[config.mk]
export PLATFORM = asap7
export DESIGN_NAME = bus_transfer_ctrl
export DESIGN_NICKNAME = d
export VERILOG_FILES = /design/src/rtl/bus_transfer_ctrl.sv
export SDC_FILE = /design/constraint.sdc
export NUM_CORES = 1
export LEC_CHECK = 0
export ABC_CLOCK_PERIOD_IN_PS = 640
export BUFFER_PORTS_ARGS = -buffer_cell BUFx2_ASAP7_75t_R
export CELL_PAD_IN_SITES_DETAIL_PLACEMENT = 1
export CELL_PAD_IN_SITES_GLOBAL_PLACEMENT = 1
export CORE_MARGIN = 1.2
export CORE_UTILIZATION = 35
export CORNER = BC
export CTS_CLUSTER_DIAMETER = 8
export DETAILED_ROUTE_END_ITERATION = 7
export PLACE_DENSITY = 0.67
export SLEW_MARGIN = 20
export SYNTH_ARGS = -nofsm -noshare
export SYNTH_HDL_FRONTEND = slang
export SYNTH_SLANG_ARGS = --single-unit
[constraint.sdc]
# times in ps, capacitances in fF
create_clock -name clock -period 640 [get_ports clock]
set_input_delay 128 -clock clock [delete_from_list [all_inputs] [get_ports clock]]
set_output_delay 128 -clock clock [all_outputs]
set_load 0.5 [all_outputs]
[src/rtl/bus_transfer_ctrl.sv]
// bus_transfer_ctrl: command FIFO plus sequencer driving one-hot bus out/in enables.
// Latency: out_en rises one cycle after push; in_en after HOLD_CYCLES more; done one cycle later.
// Backpressure: cmd_ready = !full; optional BUS_ENC_SEL_EN adds registered bus_sel/bus_sel_valid.
module bus_transfer_ctrl #(
    parameter int FIFO_DEPTH  = 4,
    parameter int HOLD_CYCLES = 1
) (
    input  logic        clock,
    input  logic        clear,
    input  logic        cmd_valid,
    output logic        cmd_ready,
    input  logic [4:0]  cmd_src,
    input  logic [4:0]  cmd_dst,
    output logic [19:0] out_en,
    output logic [19:0] in_en,
    output logic        busy,
    output logic        done,
    output logic        err
`ifdef BUS_ENC_SEL_EN
    ,
    output logic [4:0]  bus_sel,
    output logic        bus_sel_valid
`endif
);

    localparam int AW = $clog2(FIFO_DEPTH);

    typedef enum logic [1:0] {IDLE, DRIVE, LATCH, DONE} state_t;

    // Command FIFO: {src, dst} per entry, pointers carry an extra wrap bit.
    logic [9:0]  mem [FIFO_DEPTH];
    logic [AW:0] wr_ptr;
    logic [AW:0] rd_ptr;
    logic        empty;
    logic        full;
    logic        push;
    logic        pop;
    logic [4:0]  head_src;
    logic [4:0]  head_dst;
    logic        head_legal;

    state_t      state;
    state_t      state_nxt;
    logic [4:0]  src_q;
    logic [4:0]  dst_q;
    logic [4:0]  src_nxt;
    logic [4:0]  dst_nxt;
    logic [3:0]  cnt_q;
    logic [3:0]  cnt_nxt;
    logic [19:0] out_nxt;
    logic [19:0] in_nxt;
    logic        done_nxt;
    logic        err_nxt;

    function automatic logic [19:0] onehot(input logic [4:0] code);
        onehot = 20'd1 << code;
    endfunction

    assign empty      = (wr_ptr == rd_ptr);
    assign full       = (wr_ptr[AW] != rd_ptr[AW]) && (wr_ptr[AW-1:0] == rd_ptr[AW-1:0]);
    assign cmd_ready  = !full;
    assign push       = cmd_valid && cmd_ready;
    assign pop        = (state == IDLE) && !empty;
    assign head_src   = mem[rd_ptr[AW-1:0]][9:5];
    assign head_dst   = mem[rd_ptr[AW-1:0]][4:0];
    assign head_legal = (head_src < 5'd20) && (head_dst < 5'd20);
    assign busy       = (state != IDLE) || !empty;

    // FIFO storage write; contents need no reset since pointers gate reads.
    always_ff @(posedge clock) begin
        if (push) begin
            mem[wr_ptr[AW-1:0]] <= {cmd_src, cmd_dst};
        end
    end

    // FIFO pointer update; push and pop may coincide.
    always_ff @(posedge clock or posedge clear) begin
        if (clear) begin
            wr_ptr <= '0;
            rd_ptr <= '0;
        end else begin
            if (push) wr_ptr <= wr_ptr + 1'b1;
            if (pop)  rd_ptr <= rd_ptr + 1'b1;
        end
    end

    // State register together with the registered enables and pulses.
    always_ff @(posedge clock or posedge clear) begin
        if (clear) begin
            state  <= IDLE;
            src_q  <= '0;
            dst_q  <= '0;
            cnt_q  <= '0;
            out_en <= '0;
            in_en  <= '0;
            done   <= 1'b0;
            err    <= 1'b0;
        end else begin
            state  <= state_nxt;
            src_q  <= src_nxt;
            dst_q  <= dst_nxt;
            cnt_q  <= cnt_nxt;
            out_en <= out_nxt;
            in_en  <= in_nxt;
            done   <= done_nxt;
            err    <= err_nxt;
        end
    end

    // Next-state decision; illegal commands are dropped while staying in IDLE.
    always_comb begin
        state_nxt = state;
        case (state)
            IDLE:    if (!empty && head_legal) state_nxt = DRIVE;
            DRIVE:   if (cnt_q == 4'd0) state_nxt = LATCH;
            LATCH:   state_nxt = DONE;
            DONE:    state_nxt = IDLE;
            default: state_nxt = IDLE;
        endcase
    end

    // Next values of the registered outputs, so every enable leaves a flop.
    always_comb begin
        src_nxt  = src_q;
        dst_nxt  = dst_q;
        cnt_nxt  = cnt_q;
        out_nxt  = '0;
        in_nxt   = '0;
        done_nxt = 1'b0;
        err_nxt  = 1'b0;
        case (state)
            IDLE: begin
                if (!empty) begin
                    if (head_legal) begin
                        src_nxt = head_src;
                        dst_nxt = head_dst;
                        cnt_nxt = 4'(HOLD_CYCLES - 1);
                        out_nxt = onehot(head_src);
                    end else begin
                        err_nxt = 1'b1;
                    end
                end
            end
            DRIVE: begin
                out_nxt = onehot(src_q);
                if (cnt_q == 4'd0) begin
                    in_nxt = onehot(dst_q);
                end else begin
                    cnt_nxt = cnt_q - 4'd1;
                end
            end
            LATCH:   done_nxt = 1'b1;
            default: ;
        endcase
    end

`ifdef BUS_ENC_SEL_EN
    logic [4:0] sel_nxt;

    // Binary select follows the one-hot enable, zero whenever the bus is idle.
    always_comb begin
        sel_nxt = 5'd0;
        if (state == IDLE && !empty && head_legal) sel_nxt = head_src;
        else if (state == DRIVE)                   sel_nxt = src_q;
    end

    // Select register sits beside out_en so both change on the same edge.
    always_ff @(posedge clock or posedge clear) begin
        if (clear) bus_sel <= 5'd0;
        else       bus_sel <= sel_nxt;
    end

    assign bus_sel_valid = |out_en;
`endif

endmodule

==> out/qor.yml, run 1 <==
grt_pass1_vias: 4283
cts_made_buffers: 9
num_rows: 52
viasPerCell: 6.38
postCtsSetupRepairBufs: 0
holdBufCountCts: 0
end_kind: "primary output"
place_congestion: 0.528
cts_tree: "done"
final_hold_viol_count: 0
routed_wl_um: 1290
cp.arrival_ps: 290
p_leak_nw: 39.3
vias: 4451
syn_to_final_growth_pct: 13.6
critPathRequiredTime_ps: 512
max_stage_delay_ps: 118
power_frac_clock_pct: 12.1
crit_buf_inv: 1
crit_fanout: 34
critPathSlowestCell: "DFFASRHQNx1"
path_class: "reg2out"
peakVddDrop_v: 0.00323
n_antenna_cell: 0
floorplan.die.width_um: 16.7
finalMaxSlewViolations: 0
netlist_area_sq_um: 71.5
place_area_sq_um: 79.0
r2r.worst_path.cells: 5
root_buffer: "BUFx4"
htree_levels: 3
fmax_ghz: 2.39
power.density_cell_area_nw_per_um2: 14300
fillers: 1189
grt_usage_pct: 5.76
drt-initial-drc-count: 115
port-buffer-count: 56
ant_nets: 0
worstSkewPairLatency_ps: 52
ys_ff_latch: 104
r2r-start: "rd_ptr[1]"
num_io_pins: 57
hold_path_depth: 1
yosys_warnings: 1
r2r_slack_ps: 261
p_seq_share_pct: 38.2
async_reset_ff_share_pct: 61.5
p_int_mw: 0.655
clockBufferDepth: 2
worstHoldStart: "mem[2][0]"
status: "complete, no violations"
synth-seq-area-share_pct: 50.2
worstHoldPathType: "reg2reg"
rsz0062_at_grt: "false"
grt_overflow: 0
setup_violations: 0
synth.distinct_cells: 39
grt_pass1_wl_um: 2100
cts_resized: 0
skew_ps: 5.20
hold_path_end: "mem[2][0]"
layout-drive-gt1-share_pct: 27.3
timing.final.crit_period_ps: 418
ys.flop_type: "DFFASRHQNx1"
cap_violations: 0
tightestPinTransition_ps: 199
core_area_sq_um: 199
power_switching_mw: 0.510
dp_hpwl_um: 949
grt_max_degree: 65
synth_top_area_cell: "DFFASRHQNx1"
die_y_um: 16.7
fin_area_sq_um: 81.3
rr_endpoint: "out_en[15]"
netlist.area_leader.share_pct: 33.9
initial_core_util_pct: 35.9
firstDrtPassIters: 2
pwr-share-comb_pct: 49.8
nets: 602
sw_frac_of_total_pct: 43.8
cts.sinks: 104
relSlewSlack_pct: 38.0
drc: 0
crit_top_cell: "OR3x1"
setup_tns_ps: 0
path_clk_slew_ps: 24
startpoint_type: "flop"
synth.area.top_cells: "DFFASRHQNx1 (34%), DFFHQNx1 (16%), NAND2x1 (4.6%)"
wl_per_cell_um: 1.85
dieArea_sq_um: 279
period_share_pct: 65.3
syn_avg_cell_area_sq_um: 0.148
crit_family: "flip-flops"
syn_inst: 484
cp_cell_sequence: "XOR2x2 > OR3x1 > OR3x1 > BUFx2"
==> registers in the layout, indices dropped and copies added, names as in the netlist <==
| register | cells |
|---|---|
| cnt_q | 4 |
| state | 2 |
| wr_ptr | 3 |
| done | 1 |
| mem | 40 |
| rd_ptr | 3 |
| dst_q | 5 |
| in_en | 20 |
| src_q | 5 |
| out_en | 20 |
| err | 1 |
==> worst max path at each step <==
stage | slack [ps] | cells after the start | end | from
6_report | 222 | 4 | busy | rd_ptr[1]
3_3_place_gp | 276 | 5 | out_en[15] | rd_ptr[1]
2_1_floorplan | 385 | 4 | busy | rd_ptr[1]
5_1_grt | 205 | 4 | busy | rd_ptr[1]
4_1_cts | 216 | 4 | busy | rd_ptr[1]
3_5_place_dp | 267 | 5 | out_en[15] | rd_ptr[1]
==> layout make-up <==
type | count | area [sq um] | share of cell area, %
clock buffers | 9 | 0.919 | 1.13
clock inverters | 7 | 1.39 | 1.70
inverters | 71 | 3.12 | 3.84
multi-input cells | 283 | 30.0 | 36.9
flip-flops and latches | 104 | 35.9 | 44.2
well taps | 104 | 3.03 | 3.73
tie cells | 64 | 2.80 | 3.45
repair buffers | 56 | 4.08 | 5.02
==> power groups by stage <==
stage	Clock [mW]	Combinational (mW)	Sequential (mW)
global placement	0	0.573	0.454
global route	0.150	0.612	0.454
finish	0.141	0.580	0.445
detailed placement	0	0.582	0.455
CTS	0.143	0.583	0.447
floorplan	0	0.586	0.414
==> cells in the mapped netlist (2+ instances only) <==
library cell  number
INVx1             71
DFFASRHQNx1       64
DFFHQNx1          40
NAND2x1           38
AND3x1            34
AND2x2            33
AO21x1            28
NOR2x1            26
BUFx2             19
OAI21x1           16
OA211x2           14
OA21x2            11
AOI22x1           10
AND4x1             9
AO32x1             9
OR2x2              7
AO22x2             6
AOI211x1           6
OR3x1              5
AO211x2            4
XNOR2x2            4
XOR2x2             4
AOI21x1            3
BUFx6f             3
AND5x1             2
AO31x2             2
BUFx12f            2
NOR3x1             2
OR4x1              2
==> layout by cell type (no fill, tap or decap), types with 11 or more instances in the layout <==
cell type and instances:
AND2x2 33, AND3x1 34, AO21x1 28, BUFx2 56, DFFASRHQNx1 64, DFFHQNx1 40
INVx1 70, NAND2x1 38, NOR2x1 26, OA211x2 14, OA21x2 11, OAI21x1 16
TIEHIx1 64
==> per-layer routing <==
layer	up-vias	global-route usage [%]	wire length, um
M7	-	0	0
M6	0	0	0
M5	0	1.92	34
M4	40	1.50	66
M3	159	11.8	645
M2	2491	12.8	543
M1	1761	-	-
==> through the flow <==
| step | total power [mW] | util [%] | std cells | setup WS [ps] | hold slack (ps) |
|---|---|---|---|---|---|
| final | 1.17 | 40.8 | 698 | 222 | 35.2 |
| after global routing | 1.22 | 40.8 | 698 | 205 | 36.9 |
| after CTS | 1.17 | 40.8 | 698 | 216 | 35.6 |
| after detailed placement | 1.04 | 39.6 | 682 | 267 | 35.0 |
| after global placement | 1.03 | 39.6 | 682 | 276 | 34.0 |
| after floorplan | 1.00 | - | 547 | 385 | 33.1 |
==> cell families after synthesis <==
group                  Yosys count  synth area share (%)
buffers and inverters           96                  7.75
XOR/XNOR                         8                  1.79
flip-flops                     104                  50.2
AO/OA/AOI/OAI                  115                  19.9
other                            1                0.0612
AND/OR/NAND/NOR                160                  20.2
Power figures use the tool's default switching activity.
==> run 2, diff against run 1 <==
--- a/config.mk
+++ b/config.mk
@@ -5,7 +5,8 @@
 export SDC_FILE = /design/constraint.sdc
 export NUM_CORES = 1
 export LEC_CHECK = 0
-export ABC_CLOCK_PERIOD_IN_PS = 640
+export ABC_AREA = 1
+export ABC_CLOCK_PERIOD_IN_PS = 390
 export BUFFER_PORTS_ARGS = -buffer_cell BUFx2_ASAP7_75t_R
 export CELL_PAD_IN_SITES_DETAIL_PLACEMENT = 1
 export CELL_PAD_IN_SITES_GLOBAL_PLACEMENT = 1
==> constraint.sdc (replaced) <==
# times in ps, capacitances in fF
create_clock -name clock -period 390 [get_ports clock]
set_input_delay 78 -clock clock [delete_from_list [all_inputs] [get_ports clock]]
set_output_delay 78 -clock clock [all_outputs]
set_load 0.5 [all_outputs]
==> out/qor.yml, run 2 <==
worstSkewPairLatency_ps: 52  # about the same
cap_violations: 0  # unchanged
synth.distinct_cells: 32  # was 39
synth_commonest_cells: "INVx1 (96), NAND2x1 (80), OAI21x1 (80)"  # was INVx1 (71), DFFASRHQNx1 (64), DFFHQNx1 (40)
wl_per_cell_um: 1.71  # was 1.85 um
layout_setup_ws_ps: 105  # was 222 ps
synth.area.top_cells: "DFFASRHQNx1 (32%), DFFHQNx1 (15%), OAI21x1 (12%)"  # was DFFASRHQNx1 (34%), DFFHQNx1 (16%), NAND2x1 (4.6%)
p_seq_share_pct: 34.9  # was 38.2%
die_y_um: 17.1  # was 16.7 um
grt_overflow: 0  # unchanged
worstHoldPathType: "reg2reg"  # unchanged
cts_made_buffers: 9  # unchanged
cts.sinks: 104  # unchanged
fmax_ghz: 3.51
rsz0062_at_grt: "false"  # unchanged
synthAdderAreaFrac_pct: 0  # unchanged
syn_avg_cell_area_sq_um: 0.142  # was 0.148 sq um
grt_pass1_wl_um: 2150  # was 2100 um
postCtsSetupRepairBufs: 0  # unchanged
synthSimpleGateAreaFrac_pct: 25.1  # was 20.2%
largest_register_ff_count: 40  # unchanged
synth_top_area_cell: "DFFASRHQNx1"  # unchanged
setup_tns_ps: 0  # unchanged
peakVddDrop_v: 0.00685  # was 0.00323 V
crit_fanout: 27  # was 34
end_kind: "flop"  # was primary output
num_rows: 53  # was 52
ys.flop_type: "DFFASRHQNx1"  # unchanged
cts_resized: 0  # unchanged
p_leak_nw: 41.9  # was 39.3 nW
drt-initial-drc-count: 82  # was 115
finalMaxSlewViolations: 0  # unchanged
ys_ff_latch: 104  # unchanged
synth-seq-area-share_pct: 47.6  # was 50.2%
netlist.area_leader.share_pct: 32.1  # was 33.9%
synth-xor-area-share_pct: 1.70  # was 1.79%
post-place-ws_ps: 105  # was 267 ps
htree_levels: 3  # unchanged
num_io_pins: 57  # unchanged
final_hold_viol_count: 0  # unchanged
initial_core_util_pct: 36.1  # was 35.9%
critPathRequiredTime_ps: 427  # was 512 ps
n_antenna_cell: 0  # unchanged
power.density_cell_area_nw_per_um2: 24100  # was 14,300 nW/um^2
power_frac_clock_pct: 10.5  # was 12.1%
routed_wl_um: 1280  # was 1290 um
netlist_area_sq_um: 75.5  # was 71.5 sq um
ant_nets: 0  # unchanged
period_share_pct: 73.0
cp.arrival_ps: 322  # was 290 ps
synth_compound_area_share_pct: 16.3  # was 19.9%
sw_frac_of_total_pct: 48.6  # was 43.8%
root_buffer: "BUFx4"  # unchanged
grt_usage_pct: 5.76  # about the same
drc: 0  # unchanged
relSlewSlack_pct: 38.6  # was 38.0%
power.total_mw: 2.03  # was 1.17 mW
place_congestion: 0.535  # was 0.528
grt_pass1_vias: 4389  # was 4,283
dieArea_sq_um: 292  # was 279 sq um
firstDrtPassIters: 4  # was 2
nets: 652  # was 602
dp_hpwl_um: 997  # was 949 um
async_reset_ff_share_pct: 61.5  # unchanged
final_common_cell: "INVx1"  # unchanged
tightestPinTransition_ps: 197  # was 199 ps
layout-drive-gt1-share_pct: 21.0  # was 27.3%
floorplan.die.width_um: 17.1  # was 16.7 um
yosys_warnings: 1  # unchanged
vias: 4409  # was 4,451
holdBufCountCts: 0  # unchanged
status: "complete, no violations"  # unchanged
core_area_sq_um: 209  # was 199 sq um
cts_tree: "done"  # unchanged
pwr-share-comb_pct: 54.6  # was 49.8%
startpoint_type: "flop"  # unchanged
syn_inst: 530  # was 484
final_cell_mix: "INVx1 (95), OAI21x1 (80), NAND2x1 (80)"  # was INVx1 (70), DFFASRHQNx1 (64), TIEHIx1 (64)
timing.final.crit_period_ps: 285
grt_max_degree: 65  # unchanged
yosysMostFrequentCell: "INVx1"  # unchanged
viasPerCell: 5.88  # was 6.38
p_int_mw: 1.04  # was 0.655 mW
setup_violations: 0  # unchanged
path_clk_slew_ps: 23  # was 24 ps
synth_comb_area_leader: "simple AND/OR/NAND/NOR gates"  # unchanged
port-buffer-count: 56  # unchanged
power_switching_mw: 0.988  # was 0.510 mW
path_class: "reg2reg"  # was reg2out
r2r_slack_ps: 105  # was 261 ps
syn_to_final_growth_pct: 11.9  # was 13.6%
clockBufferDepth: 2  # unchanged
skew_ps: 4.56  # was 5.20 ps
==> run 2: cell count changes in the layout (fill, tap and decap cells not counted), sizes merged, moves of 11 or more <==
cell / delta
AND2: -15
AND3: -20
AND4: +11
AO21: -16
INV: +30
NAND2: +55
OA211: -12
OAI21: +64
==> run 2: per-stage QoR <==
step,util (%),cells,cell area [sq um],hold slack [ps]
floorplan,-,593,78.3,33.1
global placement,39.6,734,82.9,34.1
detailed placement,39.6,734,82.9,34.4
CTS,40.3,750,84.5,35.0
global route,40.3,750,84.5,36.1
finish,40.3,750,84.5,35.0
==> run 2: path summary, 6_finish.rpt <==
kind                                start  cells after the start          to
worst max register to register  rd_ptr[0]                      9  out_en[11]
min in group asynchronous           clear                      2    cnt_q[1]
worst min register to register  mem[0][8]                      1   mem[0][8]
worst max-delay path            rd_ptr[0]                      9  out_en[11]
worst min-delay path            mem[0][8]                      1   mem[0][8]
max in group asynchronous           clear                      2    cnt_q[0]
==> run 2: worst max-delay path, cell delays in order, from the launching register on <==
cell         delay (ps)
DFFASRHQNx1          47
BUFx3                35
INVx3                24
NAND2x1              18
AOI21x1               9
NOR2x1               17
AOI21x1              21
NOR3x2               41
NAND2x2              26
OAI21x1              13
==> run 2: cell type report <==
class	count	area (sq um)
tap	106	3.09
inverter	98	4.34
multi-input combinational	304	32.5
sequential	104	35.9
timing repair buffer	58	4.26
clock inverter	7	0.642
tie	64	2.80
clock buffer	9	0.919
fill	1285	125
==> run 2: logic make-up after synthesis <==
kind of cell,count (synthesis)
compound gates,108
simple gates,188
flops,104
xor+xnor,8
buf+inv,121
other cells,1
==> run 2: power by group through the flow <==
stage | logic (mW) | registers [mW] | clock network, mW
detailed placement | 1.12 | 0.725 | 0
global route | 1.18 | 0.722 | 0.231
finish | 1.11 | 0.709 | 0.213
floorplan | 1.09 | 0.687 | 0
global placement | 1.11 | 0.720 | 0
CTS | 1.12 | 0.711 | 0.218
==> run 2: layer usage <==
layer	part of all wire (%)	wire (um)	vias up	track usage, %
M2	43	548	2408	13.4
M3	48	617	151	11.2
M6	0	0	0	0
M1	-	-	1813	-
M7	0	0	-	0
M5	3.2	41	0	1.88
M4	5.9	76	37	1.71
==> run 3, diff against run 2 <==
--- a/config.mk
+++ b/config.mk
@@ -6,7 +6,7 @@
 export NUM_CORES = 1
 export LEC_CHECK = 0
 export ABC_AREA = 1
-export ABC_CLOCK_PERIOD_IN_PS = 390
+export ABC_CLOCK_PERIOD_IN_PS = 260
 export BUFFER_PORTS_ARGS = -buffer_cell BUFx2_ASAP7_75t_R
 export CELL_PAD_IN_SITES_DETAIL_PLACEMENT = 1
 export CELL_PAD_IN_SITES_GLOBAL_PLACEMENT = 1
@@ -15,7 +15,7 @@
 export CORNER = BC
 export CTS_CLUSTER_DIAMETER = 8
 export DETAILED_ROUTE_END_ITERATION = 7
-export PLACE_DENSITY = 0.67
+export PLACE_DENSITY = 0.69
 export SLEW_MARGIN = 20
 export SYNTH_ARGS = -nofsm -noshare
 export SYNTH_HDL_FRONTEND = slang
==> constraint.sdc (replaced) <==
# times in ps, capacitances in fF
create_clock -name clock -period 260 [get_ports clock]
set_input_delay 52 -clock clock [delete_from_list [all_inputs] [get_ports clock]]
set_output_delay 52 -clock clock [all_outputs]
set_load 0.5 [all_outputs]
==> out/qor.yml, run 3 (synthesized netlist as in run 2, its figures left out) <==
path_clk_slew_ps: 27  # was 23 ps
dp_hpwl_um: 1040  # was 997 um
skew_ps: 5.39  # was 4.56 ps
setup_tns_ps: 0  # unchanged
holdBufCountCts: 0  # unchanged
firstDrtPassIters: 4  # unchanged
peakVddDrop_v: 0.00708  # was 0.00685 V
final_hold_viol_count: 0  # unchanged
place_area_sq_um: 83.8  # was 82.9 sq um
seq_area_sq_um: 35.9  # unchanged
finalMaxSlewViolations: 0  # unchanged
root_buffer: "BUFx4"  # unchanged
htree_levels: 3  # unchanged
grtUsagem2_pct: 13.2  # was 13.4%
end_kind: "primary output"  # was flop
grt_max_degree: 65  # unchanged
core_area_sq_um: 209  # unchanged
whs_ps: 17.3  # was 35.0 ps
startpoint_type: "flop"  # unchanged
fin_area_sq_um: 86.9  # was 84.5 sq um
largest_register_ff_count: 40  # unchanged
crit_buf_inv: 2  # unchanged
cts_tree: "done"  # unchanged
grt_overflow: 0  # unchanged
instances_no_fill: 765  # was 750
p_leak_nw: 43.7  # was 41.9 nW
worstSkewPairLatency_ps: 52  # about the same
cap_violations: 0  # unchanged
cts_made_buffers: 9  # unchanged
worstSetupStartpoint: "rd_ptr[0]"  # unchanged
power.density_cell_area_nw_per_um2: 36500  # was 24,100 nW/um^2
final_common_cell: "INVx1"  # unchanged
fmax_ghz: 4.06
setup_violations: 0  # unchanged
period_share_pct: 94.7
final_util_pct: 41.5  # was 40.3%
ant_nets: 0  # unchanged
num_rows: 53  # unchanged
initial_core_util_pct: 36.1  # unchanged
vias: 4586  # was 4,409
tightestPinTransition_ps: 145  # was 197 ps
postCtsSetupRepairBufs: 0  # unchanged
routed_wl_um: 1340  # was 1280 um
nets: 667  # was 652
critPathSlowestCell: "DFFASRHQNx1"  # unchanged
dieArea_sq_um: 292  # unchanged
grt_pass1_vias: 4527  # was 4,389
fillers: 1295  # was 1,285
num_io_pins: 57  # unchanged
use_m3_pct: 11.8  # was 11.2%
status: "complete, no violations"  # unchanged
layout-drive-gt1-share_pct: 22.8  # was 21.0%
r2r-start: "rd_ptr[0]"  # unchanged
max_stage_delay_ps: 49  # was 47 ps
cts.sinks: 104  # unchanged
cts_resized: 0  # unchanged
grt_busiest_layer: "M2"  # unchanged
viasPerCell: 5.99  # was 5.88
final_cell_mix: "INVx1 (95), OAI21x1 (80), NAND2x1 (80)"  # unchanged
grt_pass1_wl_um: 2190  # was 2150 um
die_y_um: 17.1  # unchanged
worstHoldPathType: "in2reg"  # was reg2reg
cp_cell_sequence: "BUFx3 > XOR2x2 > OR5x1 > BUFx2"  # was BUFx3 > INVx3 > NAND2x1 > AOI21x1 > NOR2x1 > AOI21x1 > NOR3x2 > NAND2x2 > OAI21x1
multi_input_comb_area_sq_um: 32.5  # unchanged
crit_fanout: 2  # was 27
wl_per_cell_um: 1.75  # was 1.71 um
relSlewSlack_pct: 54.8  # was 38.6%
crit_family: "flip-flops"  # was simple AND/OR/NAND/NOR gates
m4_usage_pct: 1.60  # was 1.71%
timing.final.crit_period_ps: 246
place_inst: 743  # was 734
critPathRequiredTime_ps: 208  # was 427 ps
floorplan.die.width_um: 17.1  # unchanged
n_antenna_cell: 0  # unchanged
place_congestion: 0.554  # was 0.535
grt_usage_pct: 5.86  # was 5.76%
worstHoldStart: "cmd_src[0]"  # was mem[0][8]
drc: 0  # unchanged
cp.arrival_ps: 194  # was 322 ps
rsz0062_at_grt: "false"  # unchanged
drt-initial-drc-count: 114  # was 82
clockBufferDepth: 2  # unchanged
syn_to_final_growth_pct: 15.1  # was 11.9%
path_class: "reg2out"  # was reg2reg
port-buffer-count: 56  # unchanged
==> run 3: cell types whose count changed in the layout (fill, tap and decap cells not counted), sizes merged <==
cell / change
BUF: +15
CKINVDC: +4
INV: -4
==> run 3: metal layers <==
layer | routed length [um] | share of wire (%)
M5 | 41 | 3.1
M7 | 0 | 0
M3 | 662 | 49
M2 | 558 | 42
M4 | 79 | 5.9
M6 | 0 | 0
==> run 3: cell type report <==
cell class,count,area share [%]
Multi-Input combinational cell,304,37.4
Tie cell,64,3.22
Sequential cell,104,41.3
Inverter,98,5.00
Clock buffer,9,1.06
Clock inverter,7,1.90
Tap cell,106,3.56
Timing Repair Buffer,73,6.54
==> run 3: power by group <==
group / internal, mW / switching [mW] / leakage (nW)
logic: 0.652 / 1.09 / 29.3
registers: 0.869 / 0.201 / 12.9
clock network: 0.116 / 0.247 / 1.49
==> run 3: worst paths after layout <==
kind / cells past startpoint / slack (ps) / end
hold reg to reg: 1 / 35 / mem[3][7]
setup / recovery: 4 / 14 / busy
hold / removal: 3 / 17 / mem[3][5]
max in group asynchronous: 3 / 188 / wr_ptr[1]
min in group asynchronous: 3 / 38 / done
setup reg to reg: 10 / 16 / src_q[1]
==> run 3: tightest hold or removal path, stage by stage <==
cell and delay, ps:
BUFx2 15, NAND2x1 11, OAI21x1 6
==> run 3: through the flow <==
step	setup slack, ps	total power, mW
after CTS	9.35	3.15
after detailed placement	13.2	2.79
after global routing	3.43	3.31
after global placement	17.3	2.76
final	13.9	3.17
after floorplan	45.7	2.66
